This run uses the ASAP7 PDK with modified .lib files. The gates' delay, capacitance and power values were changed, so the results differ from those of the original ASAP7. The other PDK files (.lef, .gds, wire RC) are unchanged.

===== src/rtl/mips_pkg.sv =====
// Shared definitions for the MiniMIPS fetch path: instruction/immediate widths,
// the default halt encoding and the fetch sequencer state type.
package mips_pkg;

    localparam int INSTR_W = 16;
    localparam int IMM_W   = 6;

    localparam logic [INSTR_W-1:0] HALT_INSTR_DEFAULT = 16'hFFFF;

    typedef enum logic [1:0] {
        IDLE,
        FETCH,
        ISSUE,
        HALT
    } fetch_state_t;

endpackage


===== src/rtl/mips_next_pc.sv =====
// Next-PC selection for the fetch unit: sequential PC + 1, or PC + 1 plus the
// sign-extended branch Imm when the accepted branch is taken. Sums wrap mod 2^PC_W.
module mips_next_pc
    import mips_pkg::*;
#(
    parameter int PC_W = 8
) (
    input  logic [PC_W-1:0]  pc,
    input  logic             branch_taken,
    input  logic [IMM_W-1:0] branch_imm,
    output logic [PC_W-1:0]  next_pc
);

    logic [PC_W-1:0] imm_sext;
    logic [PC_W-1:0] pc_seq;

    assign imm_sext = {{(PC_W-IMM_W){branch_imm[IMM_W-1]}}, branch_imm};
    assign pc_seq   = pc + PC_W'(1);
    assign next_pc  = branch_taken ? (pc_seq + imm_sext) : pc_seq;

endmodule


===== src/rtl/mips_fetch_unit.sv =====
// Instruction-fetch sequencer: owns the PC, reads the synchronous instruction ROM
// and offers one instruction at a time to the datapath over valid/ready.
module mips_fetch_unit
    import mips_pkg::*;
#(
    parameter int                 PC_W       = 8,
    parameter logic [PC_W-1:0]    RESET_PC   = '0,
    parameter logic [INSTR_W-1:0] HALT_INSTR = HALT_INSTR_DEFAULT
) (
    input  logic               clk,
    input  logic               reset,
    input  logic               start,
    output logic [PC_W-1:0]    imem_addr,
    input  logic [INSTR_W-1:0] imem_rdata,
    output logic [INSTR_W-1:0] instr_out,
    output logic               instr_valid,
    input  logic               instr_ready,
    input  logic               branch_taken,
    input  logic [IMM_W-1:0]   branch_imm,
    output logic [PC_W-1:0]    pc_out,
    output logic               busy,
    output logic               done
);

    fetch_state_t    state, state_next;
    logic [PC_W-1:0] pc;
    logic [PC_W-1:0] pc_target;
    logic [PC_W-1:0] branch_pc;
    logic            load_pc;
    logic            handshake;

    assign handshake = (state == ISSUE) && instr_valid && instr_ready;

    mips_next_pc #(.PC_W(PC_W)) u_next_pc (
        .pc           (pc),
        .branch_taken (branch_taken),
        .branch_imm   (branch_imm),
        .next_pc      (branch_pc)
    );

    always_comb begin
        // NOTE: every output of this block gets a default first so no path can infer a latch.
        state_next = state;
        pc_target  = pc;
        load_pc    = 1'b0;
        case (state)
            IDLE: begin
                if (start) begin
                    state_next = FETCH;
                    pc_target  = RESET_PC;
                    load_pc    = 1'b1;
                end
            end
            FETCH: begin
                state_next = (imem_rdata == HALT_INSTR) ? HALT : ISSUE;
            end
            ISSUE: begin
                if (handshake) begin
                    state_next = FETCH;
                    pc_target  = branch_pc;
                    load_pc    = 1'b1;
                end
            end
            HALT: begin
                if (start) begin
                    state_next = FETCH;
                    pc_target  = RESET_PC;
                    load_pc    = 1'b1;
                end
            end
            default: state_next = IDLE;
        endcase
    end

    // The ROM sees the new target in the cycle that decides it, so its data is
    // ready during FETCH and an instruction can issue every second cycle.
    assign imem_addr = pc_target;
    assign pc_out    = pc;
    assign busy      = (state == FETCH) || (state == ISSUE);

    always_ff @(posedge clk or posedge reset) begin
        // NOTE: sequential state uses non-blocking assignments so all registers update together.
        if (reset) begin
            state <= IDLE;
        end else begin
            state <= state_next;
        end
    end

    always_ff @(posedge clk or posedge reset) begin
        if (reset) begin
            pc          <= RESET_PC;
            instr_out   <= '0;
            instr_valid <= 1'b0;
            done        <= 1'b0;
        end else begin
            if (load_pc) begin
                pc <= pc_target;
            end
            if (state == FETCH) begin
                instr_out   <= imem_rdata;
                instr_valid <= (imem_rdata != HALT_INSTR);
                if (imem_rdata == HALT_INSTR) begin
                    done <= 1'b1;
                end
            end
            if (handshake) begin
                instr_valid <= 1'b0;
            end
            if ((state == HALT) && start) begin
                done <= 1'b0;
            end
        end
    end

endmodule


===== config.mk =====
export PLATFORM = asap7
export DESIGN_NAME = mips_fetch_unit
export DESIGN_NICKNAME = d
export VERILOG_FILES = /design/src/rtl/mips_pkg.sv /design/src/rtl/mips_next_pc.sv /design/src/rtl/mips_fetch_unit.sv
export SDC_FILE = /design/constraint.sdc
export NUM_CORES = 1
export LEC_CHECK = 0
export ABC_CLOCK_PERIOD_IN_PS = 380
export BC_NLDM_LIB_FILES = /design/modified/asap7sc7p5t_AO_RVT_FF_nldm_211120.lib /design/modified/asap7sc7p5t_INVBUF_RVT_FF_nldm_220122.lib /design/modified/asap7sc7p5t_OA_RVT_FF_nldm_211120.lib /design/modified/asap7sc7p5t_SIMPLE_RVT_FF_nldm_211120.lib /design/modified/asap7sc7p5t_SEQ_RVT_FF_nldm_220123.lib
export BUFFER_PORTS_ARGS = -buffer_cell BUFx2_ASAP7_75t_R
export CAP_MARGIN = 20
export CORE_UTILIZATION = 40
export CORNER = BC
export DETAILED_ROUTE_END_ITERATION = 8
export PLACE_DENSITY = 0.65
export SLEW_MARGIN = 10
export SYNTH_ARGS = -nofsm -noshare
export SYNTH_HDL_FRONTEND = slang
export SYNTH_SLANG_ARGS = --single-unit

===== constraint.sdc =====
# times in ps, capacitances in fF
create_clock -name clk -period 380 [get_ports clk]
set_input_delay 76 -clock clk [delete_from_list [all_inputs] [get_ports clk]]
set_output_delay 76 -clock clk [all_outputs]
set_load 2 [all_outputs]

===== asap7_excerpts/config.mk =====
# Some lines of asap7/config.mk
# The design's config.mk overrides what is set with ?=.
export DONT_USE_CELLS          = *x1p*_ASAP7* *xp*_ASAP7*
export DONT_USE_CELLS          += SDF* ICG*
export MIN_ROUTING_LAYER       ?= M2
export MIN_CLK_ROUTING_LAYER   ?= M4
export MAX_ROUTING_LAYER       ?= M7

===== asap7_excerpts/tech.lef =====
# Some lines of asap7/lef/asap7_tech_1x_201209.lef
LAYER M1
  TYPE ROUTING ;
  DIRECTION VERTICAL ;
  PITCH 0.036 ;
  WIDTH 0.018 ;
END M1
LAYER M2
  TYPE ROUTING ;
  DIRECTION HORIZONTAL ;
  WIDTH 0.018 ;
  PITCH 0.045 0.036 ;
END M2
LAYER M3
  TYPE ROUTING ;
  DIRECTION VERTICAL ;
  PITCH 0.036 ;
  WIDTH 0.018 ;
END M3
LAYER M4
  TYPE ROUTING ;
  DIRECTION HORIZONTAL ;
  PITCH 0.048 ;
  WIDTH 0.024 ;
END M4
LAYER M5
  TYPE ROUTING ;
  DIRECTION VERTICAL ;
  PITCH 0.048 ;
  WIDTH 0.024 ;
END M5
LAYER M6
  TYPE ROUTING ;
  DIRECTION HORIZONTAL ;
  PITCH 0.064 ;
  WIDTH 0.032 ;
END M6
LAYER M7
  TYPE ROUTING ;
  DIRECTION VERTICAL ;
  PITCH 0.064 ;
  WIDTH 0.032 ;
  TYPE ROUTING ;
  DIRECTION VERTICAL ;
END M7
# Some lines of asap7/lef/asap7sc7p5t_28_R_1x_220121a.lef
SITE asap7sc7p5t
  CLASS CORE ;
  SIZE 0.054 BY 0.270 ;
END asap7sc7p5t

===== asap7_excerpts/setRC.tcl =====
# Some lines of asap7/setRC.tcl
# Resistance in kohm and capacitance in fF, per um of wire. Final timing uses extracted values instead.
set_layer_rc -layer M2 -resistance 4.62311E-02 -capacitance 1.84542E-01
set_layer_rc -layer M3 -resistance 3.63251E-02 -capacitance 1.53955E-01
set_layer_rc -layer M4 -resistance 2.03083E-02 -capacitance 1.89434E-01
set_layer_rc -layer M5 -resistance 1.93005E-02 -capacitance 1.71593E-01
set_layer_rc -layer M6 -resistance 1.18619E-02 -capacitance 1.76146E-01
set_layer_rc -layer M7 -resistance 1.25311E-02 -capacitance 1.47030E-01
set_wire_rc -signal -resistance 3.23151E-02 -capacitance 1.73323E-01
set_wire_rc -clock -resistance 5.13971E-02 -capacitance 1.44549E-01

===== asap7_excerpts/modified/cells.lib =====
/* Modified .lib (not the original ASAP7 values) */
/* Excerpt of the modified library that the flow read. It holds, for a selection of cell families,
   the type with the most instances after synthesis of run 1. Some cells of the worst setup path
   after synthesis of run 1 are included. Delay tables are given for some arcs of that path, cut to
   the rows and columns near its slews and loads. Where several tables fit an arc's edges, the
   slowest sets its delay; tables that set no delay on this path are left out. The other tables are
   samples, cut to their first index points. All files have the units and conditions of the first.
   Other cells, attributes and tables are omitted. */
/* /design/modified/asap7sc7p5t_AO_RVT_FF_nldm_211120.lib (modified) */
library (asap7sc7p5t_AO_RVT_FF_nldm_211120) {
  delay_model : table_lookup;
  capacitive_load_unit (1,ff);
  leakage_power_unit : "1pW";
  time_unit : "1ps";
  voltage_unit : "1V";
  nom_voltage : 0.77;
  lu_table_template (delay_template_7x7_x1) {
    variable_1 : input_net_transition;
    variable_2 : total_output_net_capacitance;
  }
  power_lut_template (power_template_7x7_x1) {
    variable_1 : input_transition_time;
    variable_2 : total_output_net_capacitance;
  }
  cell (AO21x1_ASAP7_75t_R) {
    area : 0.08748;
    leakage_power () {
      value : 61.5113;
    }
    pin (Y) {
      direction : output;
      function : "(A1 * A2) + (B)";
      max_capacitance : 46.08;
      internal_power () {
        related_pin : "B";
        when : "(!A1 * !A2)";
        rise_power (power_template_7x7_x1) {
          index_1 ("5, 10");
          index_2 ("0.72, 1.44, 2.88");
          values ( \
            "0.217985, 0.22824, 0.237134", \
            "0.207519, 0.215957, 0.225162" \
          );
        }
      }
    }
    pin (A1) {
      direction : input;
      capacitance : 0.539407;
      rise_capacitance : 0.539407;
      fall_capacitance : 0.532089;
    }
    pin (A2) {
      direction : input;
      capacitance : 0.551731;
      rise_capacitance : 0.551731;
      fall_capacitance : 0.551581;
    }
    pin (B) {
      direction : input;
      capacitance : 0.551983;
      rise_capacitance : 0.545332;
      fall_capacitance : 0.551983;
    }
  }
  cell (AOI211x1_ASAP7_75t_R) {
    area : 0.17496;
    pin (Y) {
      direction : output;
      function : "(!A1 * !B * !C) + (!A2 * !B * !C)";
      max_capacitance : 46.08;
      timing () {
        related_pin : "A2";
        timing_sense : negative_unate;
        timing_type : combinational;
        cell_fall (delay_template_7x7_x1) {
          index_1 ("5, 10");
          index_2 ("0.72, 1.44");
          values ( \
            "6.95088, 8.7738", \
            "7.7433, 9.62034" \
          );
        }
      }
    }
    pin (A1) {
      direction : input;
      capacitance : 0.79672;
      rise_capacitance : 0.789177;
      fall_capacitance : 0.79672;
    }
    pin (A2) {
      direction : input;
      capacitance : 0.86739;
      rise_capacitance : 0.853633;
      fall_capacitance : 0.86739;
    }
    pin (B) {
      direction : input;
      capacitance : 0.848314;
      rise_capacitance : 0.834123;
      fall_capacitance : 0.848314;
    }
    pin (C) {
      direction : input;
      capacitance : 0.921922;
      rise_capacitance : 0.921922;
      fall_capacitance : 0.920486;
    }
  }
}
/* /design/modified/asap7sc7p5t_INVBUF_RVT_FF_nldm_220122.lib (modified) */
library (asap7sc7p5t_INVBUF_RVT_FF_nldm_211120) {
  lu_table_template (delay_template_7x7_x1) {
    variable_1 : input_net_transition;
    variable_2 : total_output_net_capacitance;
  }
  cell (BUFx2_ASAP7_75t_R) {
    area : 0.0729;
    leakage_power () {
      value : 34.7914;
    }
    pin (Y) {
      direction : output;
      function : "A";
      max_capacitance : 92.16;
      timing () {
        related_pin : "A";
        timing_sense : positive_unate;
        timing_type : combinational;
        cell_rise (delay_template_7x7_x1) {
          index_1 ("5, 10, 20");
          index_2 ("1.44, 2.88");
          values ( \
            "10.5231, 12.4196", \
            "11.7875, 13.6792", \
            "14.0283, 15.9082" \
          );
        }
      }
    }
    pin (A) {
      direction : input;
      capacitance : 0.450093;
      rise_capacitance : 0.450093;
      fall_capacitance : 0.449831;
    }
  }
  cell (INVx1_ASAP7_75t_R) {
    area : 0.04374;
    leakage_power () {
      value : 25.1145;
    }
    pin (Y) {
      direction : output;
      function : "!A";
      max_capacitance : 46.08;
      timing () {
        related_pin : "A";
        timing_sense : negative_unate;
        timing_type : combinational;
        cell_fall (delay_template_7x7_x1) {
          index_1 ("10, 20");
          index_2 ("0.72, 1.44");
          values ( \
            "4.37372, 5.87317", \
            "5.50664, 7.51855" \
          );
        }
      }
    }
    pin (A) {
      direction : input;
      capacitance : 0.574321;
      rise_capacitance : 0.57429;
      fall_capacitance : 0.574321;
    }
  }
}
/* /design/modified/asap7sc7p5t_OA_RVT_FF_nldm_211120.lib (modified) */
library (asap7sc7p5t_OA_RVT_FF_nldm_211120) {
  lu_table_template (delay_template_7x7_x1) {
    variable_1 : input_net_transition;
    variable_2 : total_output_net_capacitance;
  }
  power_lut_template (power_template_7x7_x1) {
    variable_1 : input_transition_time;
    variable_2 : total_output_net_capacitance;
  }
  cell (OA21x2_ASAP7_75t_R) {
    area : 0.10206;
    leakage_power () {
      value : 66.3001;
    }
    pin (Y) {
      direction : output;
      function : "(A1 * B) + (A2 * B)";
      max_capacitance : 92.16;
      timing () {
        related_pin : "A1";
        timing_sense : positive_unate;
        timing_type : combinational;
        cell_rise (delay_template_7x7_x1) {
          index_1 ("5, 10");
          index_2 ("1.44, 2.88, 5.76");
          values ( \
            "10.8883, 12.65, 15.6676", \
            "11.9057, 13.6678, 16.6831" \
          );
        }
      }
      internal_power () {
        related_pin : "B";
        when : "(!A1 * A2)";
        rise_power (power_template_7x7_x1) {
          index_1 ("5, 10, 20");
          index_2 ("1.44, 2.88");
          values ( \
            "0.369237, 0.386324", \
            "0.359204, 0.375157", \
            "0.351116, 0.362532" \
          );
        }
      }
    }
    pin (A1) {
      direction : input;
      capacitance : 0.451401;
      rise_capacitance : 0.445388;
      fall_capacitance : 0.451401;
    }
    pin (A2) {
      direction : input;
      capacitance : 0.473398;
      rise_capacitance : 0.473398;
      fall_capacitance : 0.473347;
    }
    pin (B) {
      direction : input;
      capacitance : 0.464514;
      rise_capacitance : 0.464514;
      fall_capacitance : 0.459354;
    }
  }
}
/* /design/modified/asap7sc7p5t_SIMPLE_RVT_FF_nldm_211120.lib (modified) */
library (asap7sc7p5t_SIMPLE_RVT_FF_nldm_250407) {
  lu_table_template (delay_template_7x7) {
    variable_1 : input_net_transition;
    variable_2 : total_output_net_capacitance;
  }
  cell (AND2x2_ASAP7_75t_R) {
    area : 0.08748;
    cell_leakage_power : 43.867;
    leakage_power () {
      value : 43.867;
    }
    pin (Y) {
      direction : output;
      function : "(A * B)";
      max_capacitance : 92.16;
      timing () {
        related_pin : "B";
        timing_sense : positive_unate;
        timing_type : combinational;
        cell_fall (delay_template_7x7) {
          index_1 ("5, 10, 20");
          index_2 ("1.44, 2.88");
          values ( \
            "8.07905, 9.38011", \
            "9.03147, 10.3326", \
            "10.8864, 12.1787" \
          );
        }
      }
    }
    pin (A) {
      direction : input;
      capacitance : 0.576838;
      rise_capacitance : 0.576838;
      fall_capacitance : 0.565321;
    }
    pin (B) {
      direction : input;
      capacitance : 0.588551;
      rise_capacitance : 0.587662;
      fall_capacitance : 0.588551;
    }
  }
  cell (FAx1_ASAP7_75t_R) {
    area : 0.20412;
    cell_leakage_power : 58.172;
    leakage_power () {
      value : 58.172;
    }
    pin (CON) {
      direction : output;
      function : "(!A * !B) + (!A * !CI) + (!B * !CI)";
      max_capacitance : 46.08;
      timing () {
        related_pin : "CI";
        timing_sense : negative_unate;
        timing_type : combinational;
        when : "(A * !B)";
        cell_fall (delay_template_7x7) {
          index_1 ("10, 20, 40");
          index_2 ("1.44, 2.88");
          values ( \
            "11.9369, 16.5396", \
            "14.2495, 18.8648", \
            "18.0359, 23.4607" \
          );
        }
      }
    }
    pin (SN) {
      direction : output;
      function : "(A * B * !CI) + (A * !B * CI) + (!A * B * CI) + (!A * !B * !CI)";
      max_capacitance : 46.08;
    }
    pin (A) {
      direction : input;
      capacitance : 1.4303;
      rise_capacitance : 1.4303;
      fall_capacitance : 1.42898;
    }
    pin (B) {
      direction : input;
      capacitance : 1.56939;
      rise_capacitance : 1.5671;
      fall_capacitance : 1.56939;
    }
    pin (CI) {
      direction : input;
      capacitance : 1.1559;
      rise_capacitance : 1.15433;
      fall_capacitance : 1.1559;
    }
  }
  cell (NAND2x1_ASAP7_75t_R) {
    area : 0.08748;
    cell_leakage_power : 40.1625;
    leakage_power () {
      value : 40.1625;
    }
    pin (Y) {
      direction : output;
      function : "(!A) + (!B)";
      max_capacitance : 46.08;
      timing () {
        related_pin : "A";
        timing_sense : negative_unate;
        timing_type : combinational;
        cell_rise (delay_template_7x7) {
          index_1 ("5, 10, 20");
          index_2 ("0.72, 1.44");
          values ( \
            "4.26522, 5.36646", \
            "5.16669, 6.27451", \
            "6.76187, 8.08" \
          );
        }
      }
    }
    pin (A) {
      direction : input;
      capacitance : 0.809235;
      rise_capacitance : 0.809235;
      fall_capacitance : 0.783983;
    }
    pin (B) {
      direction : input;
      capacitance : 0.810412;
      rise_capacitance : 0.809205;
      fall_capacitance : 0.810412;
    }
  }
  cell (NOR2x1_ASAP7_75t_R) {
    area : 0.08748;
    cell_leakage_power : 17.8904;
    leakage_power () {
      value : 17.8904;
    }
    pin (Y) {
      direction : output;
      function : "(!A * !B)";
      max_capacitance : 46.08;
      timing () {
        related_pin : "B";
        timing_sense : negative_unate;
        timing_type : combinational;
        cell_rise (delay_template_7x7) {
          index_1 ("5, 10, 20");
          index_2 ("0.72, 1.44");
          values ( \
            "3.16571, 4.20575", \
            "3.8959, 4.99795", \
            "4.83294, 6.30832" \
          );
        }
      }
    }
    pin (A) {
      direction : input;
      capacitance : 0.871552;
      rise_capacitance : 0.8422;
      fall_capacitance : 0.871552;
    }
    pin (B) {
      direction : input;
      capacitance : 0.883352;
      rise_capacitance : 0.883352;
      fall_capacitance : 0.881784;
    }
  }
  cell (OR3x1_ASAP7_75t_R) {
    area : 0.08748;
    cell_leakage_power : 42.2279;
    leakage_power () {
      value : 42.2279;
    }
    pin (Y) {
      direction : output;
      function : "(A) + (B) + (C)";
      max_capacitance : 46.08;
      timing () {
        related_pin : "A";
        timing_sense : positive_unate;
        timing_type : combinational;
        cell_fall (delay_template_7x7) {
          index_1 ("10, 20");
          index_2 ("1.44, 2.88");
          values ( \
            "14.1605, 16.9293", \
            "16.0106, 18.7795" \
          );
        }
      }
    }
    pin (A) {
      direction : input;
      capacitance : 0.496808;
      rise_capacitance : 0.496808;
      fall_capacitance : 0.495875;
    }
    pin (B) {
      direction : input;
      capacitance : 0.466022;
      rise_capacitance : 0.45711;
      fall_capacitance : 0.466022;
    }
    pin (C) {
      direction : input;
      capacitance : 0.491164;
      rise_capacitance : 0.481204;
      fall_capacitance : 0.491164;
    }
  }
  cell (TIEHIx1_ASAP7_75t_R) {
    area : 0.04374;
    cell_leakage_power : 0.596744;
    leakage_power () {
      value : 0.596744;
    }
    pin (H) {
      direction : output;
      function : "1";
    }
  }
  cell (XNOR2x2_ASAP7_75t_R) {
    area : 0.16038;
    cell_leakage_power : 89.5317;
    leakage_power () {
      value : 89.5317;
    }
    pin (Y) {
      direction : output;
      function : "(A * B) + (!A * !B)";
      max_capacitance : 92.16;
      timing () {
        related_pin : "A";
        timing_sense : non_unate;
        timing_type : combinational;
        cell_rise (delay_template_7x7) {
          index_1 ("5, 10");
          index_2 ("1.44, 2.88");
          values ( \
            "11.8191, 13.1115", \
            "12.4777, 13.7732" \
          );
        }
      }
    }
    pin (A) {
      direction : input;
      capacitance : 0.833325;
      rise_capacitance : 0.828389;
      fall_capacitance : 0.833325;
    }
    pin (B) {
      direction : input;
      capacitance : 0.781042;
      rise_capacitance : 0.781042;
      fall_capacitance : 0.707027;
    }
  }
}
/* /design/modified/asap7sc7p5t_SEQ_RVT_FF_nldm_220123.lib (modified) */
library (asap7sc7p5t_SEQ_RVT_FF_nldm_220123) {
  lu_table_template (delay_template_7x7) {
    variable_1 : input_net_transition;
    variable_2 : total_output_net_capacitance;
  }
  power_lut_template (passive_power_template_7x1) {
    variable_1 : input_transition_time;
  }
  cell (DFFASRHQNx1_ASAP7_75t_R) {
    area : 0.37908;
    leakage_power () {
      value : 120.123;
    }
    pin (QN) {
      direction : output;
      function : "IQN";
      max_capacitance : 46.08;
      timing () {
        related_pin : "CLK";
        timing_sense : non_unate;
        timing_type : rising_edge;
        cell_rise (delay_template_7x7) {
          index_1 ("5, 10");
          index_2 ("0.72, 1.44, 2.88");
          values ( \
            "29.5551, 32.3806, 37.0443", \
            "30.7672, 33.6008, 38.2667" \
          );
        }
      }
    }
    pin (CLK) {
      direction : input;
      capacitance : 0.407553;
      rise_capacitance : 0.407553;
      fall_capacitance : 0.407396;
      internal_power () {
        when : "(!D * !RESETN * !SETN * !QN)";
        rise_power (passive_power_template_7x1) {
          index_1 ("5, 10, 20");
          values ( \
            "0.54858, 0.540642, 0.532954" \
          );
        }
      }
    }
    pin (D) {
      direction : input;
      capacitance : 0.504977;
      rise_capacitance : 0.504977;
      fall_capacitance : 0.502614;
    }
    pin (RESETN) {
      direction : input;
      capacitance : 0.650356;
      rise_capacitance : 0.650356;
      fall_capacitance : 0.648245;
    }
    pin (SETN) {
      direction : input;
      capacitance : 0.943213;
      rise_capacitance : 0.941309;
      fall_capacitance : 0.943213;
    }
    ff (IQN,IQNN) {
      clear : "!SETN";
      clocked_on : "CLK";
      next_state : "!D";
      preset : "!RESETN";
    }
  }
}

# results with the modified .lib
Word-level counts from Yosys, hierarchy flattened. Cells that the tools add are included.

Input port bits: 27. Output and inout port bits: 35. Logic and storage cells: 41. Register bits after elaboration: 28.

Eq/ne operators: 7. Reduce and logical (&&, ||, !) cells: 11. $add $sub $neg: 2. Multiplexer cells: 16.

Operator list (number): $mux 8 (3); $eq 16x16->1 const B (1); $ne 16x16->1 const B (1); $pmux 8 s2 (1); $add 8x1->8 const B (1); $add 8x8->8 (1); $mux 1 (8); $pmux 2 s3 (1); $reduce_bool 2->1 (3); $eq 2x2->1 const B (2); $mux 2 (2); $reduce_and 2->1 (2); $logic_and 1x1->1 (3); $eq 2x1->1 const B (1); $logic_not 2->1 (1); $ne 2x1->1 const B (1); $ne 2x2->1 const B (1); $pmux 1 s2 (1); $reduce_or 2->1 (1); $logic_or 1x1->1 (1).

Logic depth before layout (Yosys ltp). Gate-level depths: netlist of run 1.

Depth after elaboration: 5. Gate-level depth with buffers: 11. Mapped depth without buffers: 10.

Hierarchy. From an unflattened synthesis of run 1, not the netlist that was laid out.

Cell total of the unflattened synthesis: 254. Area, all modules: 33.228 sq um.

By module, submodules not included: mips_fetch_unit (times used 1, cells each 153, sequential area each 10.614 sq um, area each 21.885 sq um); mips_next_pc (times used 1, cells each 101, sequential area each 0.000 sq um, area each 11.343 sq um).

Least setup slack after synthesis of run 1. Ideal clock, no wire load.

Path kind: input to output. Start point: in branch_imm[0]. End point: out imem_addr[6]. Path slack: 117.1 ps. Path buffers: 0. Cell stages on the path: 10. Data arrival time: 186.9 ps. Required time: 304.0 ps. Cells stage by stage: AND2x2 -> FAx1 -> INVx1 -> FAx1 -> FAx1 -> MAJx2 -> NOR2x1 -> AO21x1 -> AOI211x1 -> OR3x1.

Cells in the longest elaborated chain, start to end: 4.

RTL lines: start: declaration (RTL line mips_fetch_unit.sv:19) `input logic [IMM_W-1:0] branch_imm,`; $add 8x8->8 (RTL line mips_next_pc.sv:19) `assign next_pc = branch_taken ? (pc_seq + imm_sext) : pc_seq;`; $mux 8 (RTL line mips_next_pc.sv:19); $mux 8 (RTL line mips_fetch_unit.sv:58) `if (handshake) begin`; $pmux 8 s2 (RTL line mips_fetch_unit.sv:46) `case (state)`; end: declaration (RTL line mips_fetch_unit.sv:13) `output logic [PC_W-1:0] imem_addr,`.

No other way between the ends.

Worst setup path in the final report of run 1.
Start point: reg pc[0] (netlist: pc_out[0]). End point: out imem_addr[6].

Cells in the longest elaborated chain, start to end: 5.

RTL lines: start: declaration (RTL line mips_fetch_unit.sv:26) `logic [PC_W-1:0] pc;`; start signal: assignment (RTL line mips_fetch_unit.sv:98) `pc <= pc_target;`; $add 8x1->8 (*) (RTL line mips_next_pc.sv:18) `assign pc_seq = pc + PC_W'(1);`; $add 8x8->8 (RTL line mips_next_pc.sv:19); $mux 8 (*) (RTL line mips_next_pc.sv:19); $mux 8 (*) (RTL line mips_fetch_unit.sv:58); $pmux 8 s2 (*) (RTL line mips_fetch_unit.sv:46).

Mark *: on every way between the ends. The rest lies on a longest branch, timed or not.

Cells and area after synthesis of run 1, for the excerpt's cell types.
Cells by type: INVx1 (number 38, area of all instances 1.662 sq um); DFFASRHQNx1 (number 28, area of all instances 10.614 sq um); AO21x1 (number 28, area of all instances 2.449 sq um); OA21x2 (number 18, area of all instances 1.837 sq um); OR3x1 (number 10, area of all instances 0.875 sq um); BUFx2 (number 10, area of all instances 0.729 sq um); AND2x2 (number 7, area of all instances 0.612 sq um); XNOR2x2 (number 6, area of all instances 0.962 sq um); NAND2x1 (number 6, area of all instances 0.525 sq um); NOR2x1 (number 6, area of all instances 0.525 sq um); FAx1 (number 3, area of all instances 0.612 sq um); AOI211x1 (number 1, area of all instances 0.175 sq um); TIEHIx1 (number 1, area of all instances 0.044 sq um); types not in the excerpt (19) (number 43, area of all instances 5.468 sq um); total (number 205, area of all instances 27.090 sq um).

Worst setup path after synthesis of run 1, arc by arc. Ideal clock, no wire load.

Path kind: input to output. Arrival at the input port: 76.0 ps.

Arc by arc: AND2x2 (pins B to Y, edges fall to fall, slew at the input 0.0 ps, load 1.16 fF, cell delay 6.9 ps); FAx1 (pins CI to CON, edges fall to rise, slew at the input 3.8 ps, load 0.57 fF, cell delay 9.5 ps); INVx1 (pins A to Y, edges rise to fall, slew at the input 17.9 ps, load 1.16 fF, cell delay 6.4 ps); FAx1 (pins CI to CON, edges fall to rise, slew at the input 7.6 ps, load 2.18 fF, cell delay 16.9 ps); FAx1 (pins CI to CON, edges rise to fall, slew at the input 30.7 ps, load 1.70 fF, cell delay 17.2 ps); MAJx2 (pins B to Y, edges fall to fall, slew at the input 23.2 ps, load 1.43 fF, cell delay 19.8 ps); NOR2x1 (pins B to Y, edges fall to rise, slew at the input 6.8 ps, load 0.55 fF, cell delay 3.2 ps); AO21x1 (pins B to Y, edges rise to rise, slew at the input 3.8 ps, load 1.48 fF, cell delay 7.3 ps); AOI211x1 (pins A2 to Y, edges rise to fall, slew at the input 7.2 ps, load 0.99 fF, cell delay 8.0 ps); OR3x1 (pins A to Y, edges fall to fall, slew at the input 11.9 ps, load 2.00 fF, cell delay 15.6 ps).

Data arrival time: 186.9 ps. Required time: 304.0 ps. Path slack: 117.1 ps.

# results with the modified .lib
==> results of run 1 <==
-- worst max-delay path: stages, from the launching register on --
cell	delay [ps]
DFFASRHQNx1	53
XOR2x2	17
FAx1	11
INVx1	7
FAx1	18
FAx1	18
MAJx2	20
NOR2x1	3
AO21x1	8
AOI211x1	9
OR3x1	13
BUFx2	12
-- routing by layer --
layer,wire length [um],vias to the layer above,global-route usage [%]
M1,-,800,-
M5,24,0,2.168
M3,272,118,14.33
M4,61,28,3.125
M7,0,-,0
M2,213,1148,15.52
M6,0,0,0
-- flip-flops by register name, summed over array words and instances (netlist names) --
register	cells
state	2
done	1
pc_out	8
instr_out	16
instr_valid	1
-- worst max path at each step --
stage	from	endpoint	slack, ps	cells after the start
after global placement	branch_imm[0]	imem_addr[6]	92	12
after CTS	pc_out[0]	imem_addr[6]	84	11
after detailed placement	branch_imm[0]	imem_addr[6]	91	12
final	pc_out[0]	imem_addr[6]	84	11
after floorplan	branch_imm[0]	imem_addr[6]	117	10
after global routing	pc_out[0]	imem_addr[6]	73	11
-- synth_stat cells (4+ instances only) --
| cell | n | area share, % |
|---|---|---|
| AO21x1 | 28 | 9.0 |
| AND3x1 | 4 | 1.3 |
| OAI21x1 | 4 | 1.7 |
| XNOR2x2 | 6 | 3.6 |
| NOR2x1 | 6 | 1.9 |
| OA21x2 | 18 | 6.8 |
| AO22x1 | 4 | 1.9 |
| INVx1 | 38 | 6.1 |
| BUFx2 | 10 | 2.7 |
| OR3x1 | 10 | 3.2 |
| DFFASRHQNx1 | 28 | 39 |
| NAND2x1 | 6 | 1.9 |
| AND2x2 | 7 | 2.3 |
-- where the power goes --
| group | switching, mW | internal [mW] |
|---|---|---|
| Clock | 0.0295 | 0.0186 |
| Sequential | 0.0398 | 0.298 |
| Combinational | 0.198 | 0.380 |
| Total | 0.267 | 0.696 |
-- area by class of cell --
class                      count  area share, %
clock buffer                   3         0.6468
tie                           28          3.622
sequential                    28          31.39
multi-input combinational    127          41.10
inverter                      38          4.916
tap                           60          5.175
timing repair buffer          61          13.15
-- cells by family after synthesis --
kind of cell             synth area share, %
flip-flops                             39.18
adder cells (fa/ha/maj)                2.745
AO/OA/AOI/OAI                          24.43
AND/OR/NAND/NOR                        17.44
XOR/XNOR                               6.674
other                                 0.1615
buffers and inverters                  9.365
==> summary.md, run 1 <==
| Metric | Value |
|---|---|
| Skew final | 3.252 ps |
| Via count | 2094 |
| Crit path max fanout | 11 |
| Setup crit start kind | register |
| Global-route wire length before repair | 956 um |
| Drt total wl | 570 um |
| DR pass1 iterations | 2 |
| Ratio of cells with drive above 1 in the final layout | 36.49% |
| Die Width | 10.23 um |
| GPL Wtd Cong | 0.5451 |
| Mapped Area | 27.09 um2 |
| Num CTS Buffers | 3 |
| Number of synthesis warnings | 1 |
| Port buffer count | 61 |
| Req. time, crit path | 304 ps |
| Synth async-reset ratio | 100.0% |
| Post-CTS setup buffer count | 0 |
| MaxCap Viol Count | 0 |
| Post-synthesis sequential area ratio | 39.18% |
| Leak pwr | 9.397 nW |
| Finished Layout Cells | 345 |
| Synth cell types | 32 |
| Root buf cell | BUFx2 |
| 1st-iter DRT viols | 56 |
| Final Hold Fails | 0 |
| Total grt overflow | 0 |
| Longest Clk Path Bufs | 2 |
| Pre-CTS WS | 91.27 ps |
| # setup viols final | 0 |
| WS Path Type | reg -> out |
| Worst-margin pin slew | 114.5 ps |
| # IOs | 62 |
| Crit path time final | 295.8 ps |
| Clock Sinks | 28 |
| Final HPWL DP | 433.1 um |
| Core Footprint | 66.05 um2 |
| Most common cell after layout, fill and taps aside | BUFx2 |
| Final worst slack | 84.15 ps |
| Cells on worst reg2reg path | 10 |
| Drt via density | 6.070 |
| Hold Path End | done |
| Starting density of the core | 41.02% |
| Status | finished, final reports clean |
| Area of the multi-input gates | 13.89 um2 |
| Row count | 30 |
| Placed insts | 342 |
| H-tree levels | 1 |
| ANT cells | 0 |
| Layout Cell Area excl Fill | 33.81 um2 |
| Hold Path Stages | 1 |
| Final core occ | 51.19% |
| Final TNS setup | 0 ps |
| Syn Inst Count | 205 |
| CTS resizes | 0 |
| CP arrival | 220 ps |
| Vias in the first global route | 2108 |
| Fin nets | 317 |
| Worst VDD drop | 4.032 mV |
| RR Startpoint | pc_out[0] |
| Register Area | 10.61 um2 |
| Post-synthesis area per instance | 0.1321 um2 |
| Layout area overhead | 24.81% |
| Placed cell area | 33.59 um2 |
| Remaining DRCs | 0 |
| CTS Hold Buffers Added | 0 |
| RSZ-0062 raised after global routing | no |
| Hold Path Class | reg -> reg |
| Clock Pin Slew Worst Setup and Hold Paths | 26 ps |
| Routed WL per cell | 1.652 um |
| Setup slack, reg-to-reg | 193 ps |
| Tot Pwr | 0.9632 mW |
| Final hold slack | 31.40 ps |
| TritonCTS clock tree | built |
| Largest net degree at the start of global routing | 29 |
| R2R Path End | pc_out[6] |
| Synth Register Bits | 28 |
| Min-delay src | done |
| Period utilisation layout | 77.85% |
| Slew Limit Fails | 0 |
| Max transition margin | 64.21% |
| Most frequent cells in the layout | BUFx2 (64), INVx1 (38), AO21x1 (28), DFFASRHQNx1 (28), TIEHIx1 (28) |
| Die Span Y | 10.23 um |
| Post-synth top flop | DFFASRHQNx1 |
| Die Area | 104.6 um2 |
| Pwr Density | 28490 nW/um2 |
| Worst setup EP type | primary output |
| Layout fillers | 405 |
| FMAX | 3380 MHz |
| Antenna violation net count after detailed routing | 0 |
| Clock Latency Late Sink | 30 ps |
| Total Routing Usage GR | 7.191% |
No activity file was read; power rests on OpenSTA's default activity.
==> inputs of run 2 (changes only) <==
--- a/config.mk
+++ b/config.mk
@@ -5,14 +5,15 @@
 export SDC_FILE = /design/constraint.sdc
 export NUM_CORES = 1
 export LEC_CHECK = 0
-export ABC_CLOCK_PERIOD_IN_PS = 380
+export ABC_AREA = 1
+export ABC_CLOCK_PERIOD_IN_PS = 240
 export BC_NLDM_LIB_FILES = /design/modified/asap7sc7p5t_AO_RVT_FF_nldm_211120.lib /design/modified/asap7sc7p5t_INVBUF_RVT_FF_nldm_220122.lib /design/modified/asap7sc7p5t_OA_RVT_FF_nldm_211120.lib /design/modified/asap7sc7p5t_SIMPLE_RVT_FF_nldm_211120.lib /design/modified/asap7sc7p5t_SEQ_RVT_FF_nldm_220123.lib
 export BUFFER_PORTS_ARGS = -buffer_cell BUFx2_ASAP7_75t_R
 export CAP_MARGIN = 20
 export CORE_UTILIZATION = 40
 export CORNER = BC
 export DETAILED_ROUTE_END_ITERATION = 8
-export PLACE_DENSITY = 0.65
+export PLACE_DENSITY = 0.67
 export SLEW_MARGIN = 10
 export SYNTH_ARGS = -nofsm -noshare
 export SYNTH_HDL_FRONTEND = slang
==> constraint.sdc (replaced) <==
# times in ps, capacitances in fF
create_clock -name clk -period 240 [get_ports clk]
set_input_delay 48 -clock clk [delete_from_list [all_inputs] [get_ports clk]]
set_output_delay 48 -clock clk [all_outputs]
set_load 2 [all_outputs]
# results with the modified .lib
==> summary.md, run 2 <==
| Metric | Value |
|---|---|
| Status | finished, final reports clean |
| Core Footprint | 70.96 um2 |
| Layout fillers | 437 |
| Simple-gate portion of the synthesized area | 27.00% |
| Final HPWL DP | 440 um |
| Post-synthesis adder-cell area fraction | 2.104% |
| # IOs | 62 |
| Final Hold Fails | 0 |
| Most used cell, CP | NAND2x1 |
| Setup slack, reg-to-reg | 81 ps |
| Die Width | 10.53 um |
| Die Area | 110.9 um2 |
| Crit-path cells | XOR2x2, FAx1, INVx1, FAx1, FAx1, NAND2x1, AOI21x1, INVx1, NAND2x1, NAND2x1, NAND2x1, NAND2x1, BUFx3 |
| Clock Pin Slew Worst Setup and Hold Paths | 24 ps |
| Max transition margin | 66.03% |
| Vias in the first global route | 2054 |
| Area contributors post-synth | DFFASRHQNx1 (36%), NOR2x1 (11%), AO21x1 (7.5%) |
| Most common cell after layout, fill and taps aside | BUFx2 |
| WS Path Type | reg -> out |
| Hold Path Class | in -> reg |
| Leak pwr | 9.923 nW |
| Total grt overflow | 0 |
| Area of the multi-input gates | 15.44 um2 |
| Hold Path End | instr_out[3] |
| Post-synthesis compound-gate area fraction | 18.89% |
| Largest family of logic cells by synthesized area | simple AND/OR/NAND/NOR gates |
| Post-synthesis area per instance | 0.1260 um2 |
| Worst VDD drop | 6.079 mV |
| RSZ-0062 raised after global routing | yes |
| CTS Hold Buffers Added | 0 |
| Worst stage delay on the critical path | 44 ps |
| H-tree levels | 1 |
| Fin nets | 348 |
| Most frequent cell after synthesis | INVx1 |
| Root buf cell | BUFx2 |
| Via count | 2109 |
| Mapped Area | 29.10 um2 |
| CP max-delay cell | DFFASRHQNx1 |
| Synth Register Bits | 28 |
| Largest delay share family, worst path | adder cells |
| DR pass1 iterations | 3 |
| Register Area | 10.61 um2 |
| Final TNS setup | 0 ps |
| XOR/XNOR Fraction of Synth Area | 5.060% |
| Post-synth top cells | INVx1 (41), NOR2x1 (37), DFFASRHQNx1 (28) |
| Cells on worst reg2reg path | 12 |
| Worst-margin pin slew | 108.7 ps |
| Remaining DRCs | 0 |
| ANT cells | 0 |
| Post-synthesis sequential area ratio | 36.47% |
| Die Span Y | 10.53 um |
| Layout area overhead | 25.35% |
| Synth cell types | 29 |
| Crit path max fanout | 3 |
| Ratio of cells with drive above 1 in the final layout | 30.28% |
| Worst setup EP type | primary output |
| Skew final | 2.692 ps |
| Crit path time final | 236.9 ps |
| 1st-iter DRT viols | 68 |
| Slew Limit Fails | 0 |
| Drt total wl | 539 um |
| Clock Sinks | 28 |
| Total Routing Usage GR | 6.235% |
| Critical path buffers and inverters | 3 |
| Starting density of the core | 41.01% |
| Tot Pwr | 1.484 mW |
| Syn Inst Count | 231 |
| Area leader, netlist | DFFASRHQNx1 |
| Biggest register | instr_out |
| Antenna violation net count after detailed routing | 0 |
| Port buffer count | 61 |
| Routed WL per cell | 1.422 um |
| Number of synthesis warnings | 1 |
| TritonCTS clock tree | built |
| Yosys top cell area share | 36.47% |
| FMAX | 4221 MHz |
| Longest Clk Path Bufs | 2 |
| Clock Latency Late Sink | 29 ps |
| Post-synth top flop | DFFASRHQNx1 |
| CP arrival | 189 ps |
| # setup viols final | 0 |
| Max FFs per register | 16 |
| Row count | 31 |
| Drt via density | 5.565 |
| Setup crit start kind | register |
| Hold Path Stages | 2 |
| Period utilisation layout | 98.72% |
| Num CTS Buffers | 3 |
| Synth async-reset ratio | 100.0% |
| RR Startpoint | pc_out[1] |
| Pwr Density | 40680 nW/um2 |
| GPL Wtd Cong | 0.5388 |
| MaxCap Viol Count | 0 |
| R2R Path End | pc_out[6] |
| Most frequent cells in the layout | BUFx2 (60), INVx1 (41), NOR2x1 (37) |
| Largest net degree at the start of global routing | 37 |
| Req. time, crit path | 192 ps |
| Global-route wire length before repair | 908 um |
| Min-delay src | imem_rdata[3] |
==> run 2: worst register-to-register path, stage by stage, from the launching register on <==
cell and delay (ps):
DFFASRHQNx1 44, XOR2x2 15, FAx1 11, INVx1 7, FAx1 21, FAx1 18
NAND2x1 9, AOI21x1 6, INVx1 5, NAND2x1 3, NAND2x1 4, NAND2x1 4
NAND2x1 4
==> run 2: how the worst max path moves through the flow <==
stage | from | end | cells after the start
6_report | pc_out[1] | imem_addr[6] | 13
5_1_grt | pc_out[1] | imem_addr[6] | 13
4_1_cts | pc_out[1] | imem_addr[5] | 12
3_5_place_dp | branch_imm[0] | imem_addr[6] | 15
3_3_place_gp | branch_imm[0] | imem_addr[6] | 15
2_1_floorplan | pc_out[0] | imem_addr[3] | 8
==> run 2: what timing repair did <==
item,in CTS,in global routing
setup endpoints to repair,3,4
pin swaps,3,10
resized for setup,0,4
setup buffers,1,2
==> run 2: cells by family after synthesis <==
kind of cell,after synthesis
other,1
AND/OR/NAND/NOR,81
XOR/XNOR,9
flip-flops,28
buffers and inverters,57
adder cells (fa/ha/maj),3
AO/OA/AOI/OAI,52
==> run 2: cell type report <==
cell class                 instances  area share, %
multi-input combinational        145          42.33
sequential                        28          29.10
timing repair buffer              65          13.31
inverter                          47          6.035
tap                               62          4.956
tie                               28          3.357
clock buffer                       4         0.9193
==> run 2: power breakdown <==
| part | internal [mW] | switching [mW] |
|---|---|---|
| clock network | 0.0461 | 0.0440 |
| logic | 0.542 | 0.338 |
| registers | 0.452 | 0.0611 |
==> run 2: per-layer routing <==
metal	global-route usage, %	wire (um)
M3	12.28	253
M5	2.180	25
M6	0	0
M7	0	0
M4	2.057	42
M2	13.93	217
==> run 2: per-stage QoR <==
| stage | hold WS [ps] | instance area (um2) | util (%) | cells | setup WS (ps) |
|---|---|---|---|---|---|
| finish | 24.60 | 36.48 | 51.41 | 379 | 3.083 |
| global route | 22.44 | 36.48 | 51.41 | 379 | -3.650 |
| CTS | 24.06 | 36.25 | 51.08 | 377 | 0.6456 |
| detailed placement | 33.21 | 35.82 | 50.48 | 372 | 23.71 |
| global placement | 31.78 | 35.82 | 50.48 | 372 | 25.19 |
| floorplan | 30.57 | 30.28 | - | 258 | 40.00 |
==> inputs of run 3 (changes only) <==
--- a/config.mk
+++ b/config.mk
@@ -13,7 +13,7 @@
 export CORE_UTILIZATION = 40
 export CORNER = BC
 export DETAILED_ROUTE_END_ITERATION = 8
-export PLACE_DENSITY = 0.67
+export PLACE_DENSITY = 0.77
 export SLEW_MARGIN = 10
 export SYNTH_ARGS = -nofsm -noshare
 export SYNTH_HDL_FRONTEND = slang
# results with the modified .lib
==> summary.md, run 3 (same netlist as run 2, synthesis figures left out) <==
| Metric | Value |
|---|---|
| Status | finished, final reports clean |
| GPL Wtd Cong | 0.5691 |
| Starting density of the core | 41.01% |
| Most frequent cells in the layout | BUFx2 (59), INVx1 (40), NOR2x1 (37) |
| RSZ-0062 raised after global routing | yes |
| Drt total wl | 538 um |
| Die Area | 110.9 um2 |
| Fin nets | 348 |
| ANT cells | 0 |
| Period utilisation layout | 99.15% |
| CP arrival | 190 ps |
| Clock Pin Slew Worst Setup and Hold Paths | 25 ps |
| Port buffer count | 61 |
| Leak pwr | 10.03 nW |
| Die Span Y | 10.53 um |
| Hold Path Class | in -> reg |
| Req. time, crit path | 192 ps |
| Antenna violation net count after detailed routing | 0 |
| Via count | 2103 |
| Placed cell area | 35.82 um2 |
| Drt via density | 5.549 |
| Skew final | 2.558 ps |
| # setup viols final | 0 |
| Layout Cell Area excl Fill | 36.58 um2 |
| Most common cell after layout, fill and taps aside | BUFx2 |
| Pwr Density | 40530 nW/um2 |
| # IOs | 62 |
| Slew Limit Fails | 0 |
| DR pass1 iterations | 4 |
| 1st-iter DRT viols | 58 |
| Worst-margin pin slew | 109.6 ps |
| Total grt overflow | 0 |
| Worst setup EP type | primary output |
| Vias in the first global route | 2077 |
| WS Path Type | reg -> out |
| Final hold slack | 24.36 ps |
| TritonCTS clock tree | built |
| Row count | 31 |
| Final HPWL DP | 451.6 um |
| Global-route wire length before repair | 890 um |
| Biggest register | instr_out |
| Routed WL per cell | 1.420 um |
| FMAX | 4202 MHz |
| Total Routing Usage GR | 6.135% |
| Core Footprint | 70.96 um2 |
| Crit path max fanout | 3 |
| Longest Clk Path Bufs | 2 |
| Ratio of cells with drive above 1 in the final layout | 30.91% |
| Num CTS Buffers | 3 |
| Setup crit start kind | register |
| Clock Latency Late Sink | 29 ps |
| H-tree levels | 1 |
| Final core occ | 51.55% |
| Remaining DRCs | 0 |
| MaxCap Viol Count | 0 |
| Max FFs per register | 16 |
| Crit path time final | 238.0 ps |
| Root buf cell | BUFx2 |
| Setup slack, reg-to-reg | 71 ps |
| Clock Sinks | 28 |
| Worst VDD drop | 6.160 mV |
| Final Hold Fails | 0 |
| Largest net degree at the start of global routing | 37 |
| Layout area overhead | 25.70% |
| Die Width | 10.53 um |
| Max transition margin | 65.76% |
run 3: cell count changes in the layout (fill, tap and decap cells not counted), sizes merged:
| cell | delta |
|---|---|
| BUF | -1 |
| INV | +1 |
run 3: worst paths after layout:
check	from	end	cells after the start
min in group asynchronous	reset	pc_out[4]	2
max in group asynchronous	reset	done	2
max reg2reg	pc_out[0]	pc_out[6]	15
min reg2reg	state[0]	state[0]	1
max	pc_out[0]	imem_addr[3]	10
min	imem_rdata[4]	instr_out[4]	2
run 3: area by class of cell:
class | instances | area (um2)
clock buffers | 3 | 0.2187
multi-input cells | 145 | 15.50
repair buffers | 65 | 4.928
well taps | 62 | 1.808
flip-flops and latches | 28 | 10.61
clock inverters | 1 | 0.07290
tie cells | 28 | 1.225
inverters | 47 | 2.216
fillers | 415 | 34.38
run 3: stage by stage:
step           setup slack [ps]  std cells  total power [mW]  setup TNS, ps
5_1_grt                  -7.601        379             1.535         -23.68
2_1_floorplan             40.00        258             1.209              0
3_3_place_gp              25.38        372             1.388              0
6_report                  2.046        379             1.482              0
4_1_cts                  0.5090        377             1.476              0
3_5_place_dp              23.86        372             1.396              0
run 3: worst max-delay path: stages (launching register included):
cell,delay (ps)
DFFASRHQNx1,39
BUFx6f,14
NAND2x2,4
INVx2,3
FAx1,10
INVx1,7
FAx1,22
FAx1,26
OR2x2,12
AO32x1,12
BUFx3,11
run 3: power by group:
part / switching (mW) / total (mW) / internal [mW]
Combinational: 0.341 / 0.890 / 0.550
Clock: 0.0450 / 0.0784 / 0.0333
Sequential: 0.0615 / 0.514 / 0.452
run 3: repair_timing:
action                     in CTS  in global routing
gates resized for setup         0                  7
setup buffers                   1                  2
pin swaps                       1                 13
hold buffers                    0                  0
setup endpoints to repair       3                  5
run 3: layer usage:
metal | wire length [um] | vias to the layer above | global-route usage, %
M5 | 18 | 0 | 1.759
M1 | - | 850 | -
M7 | 0 | - | 0
M4 | 70 | 24 | 2.829
M6 | 0 | 0 | 0
M3 | 257 | 124 | 12.48
M2 | 192 | 1105 | 12.85
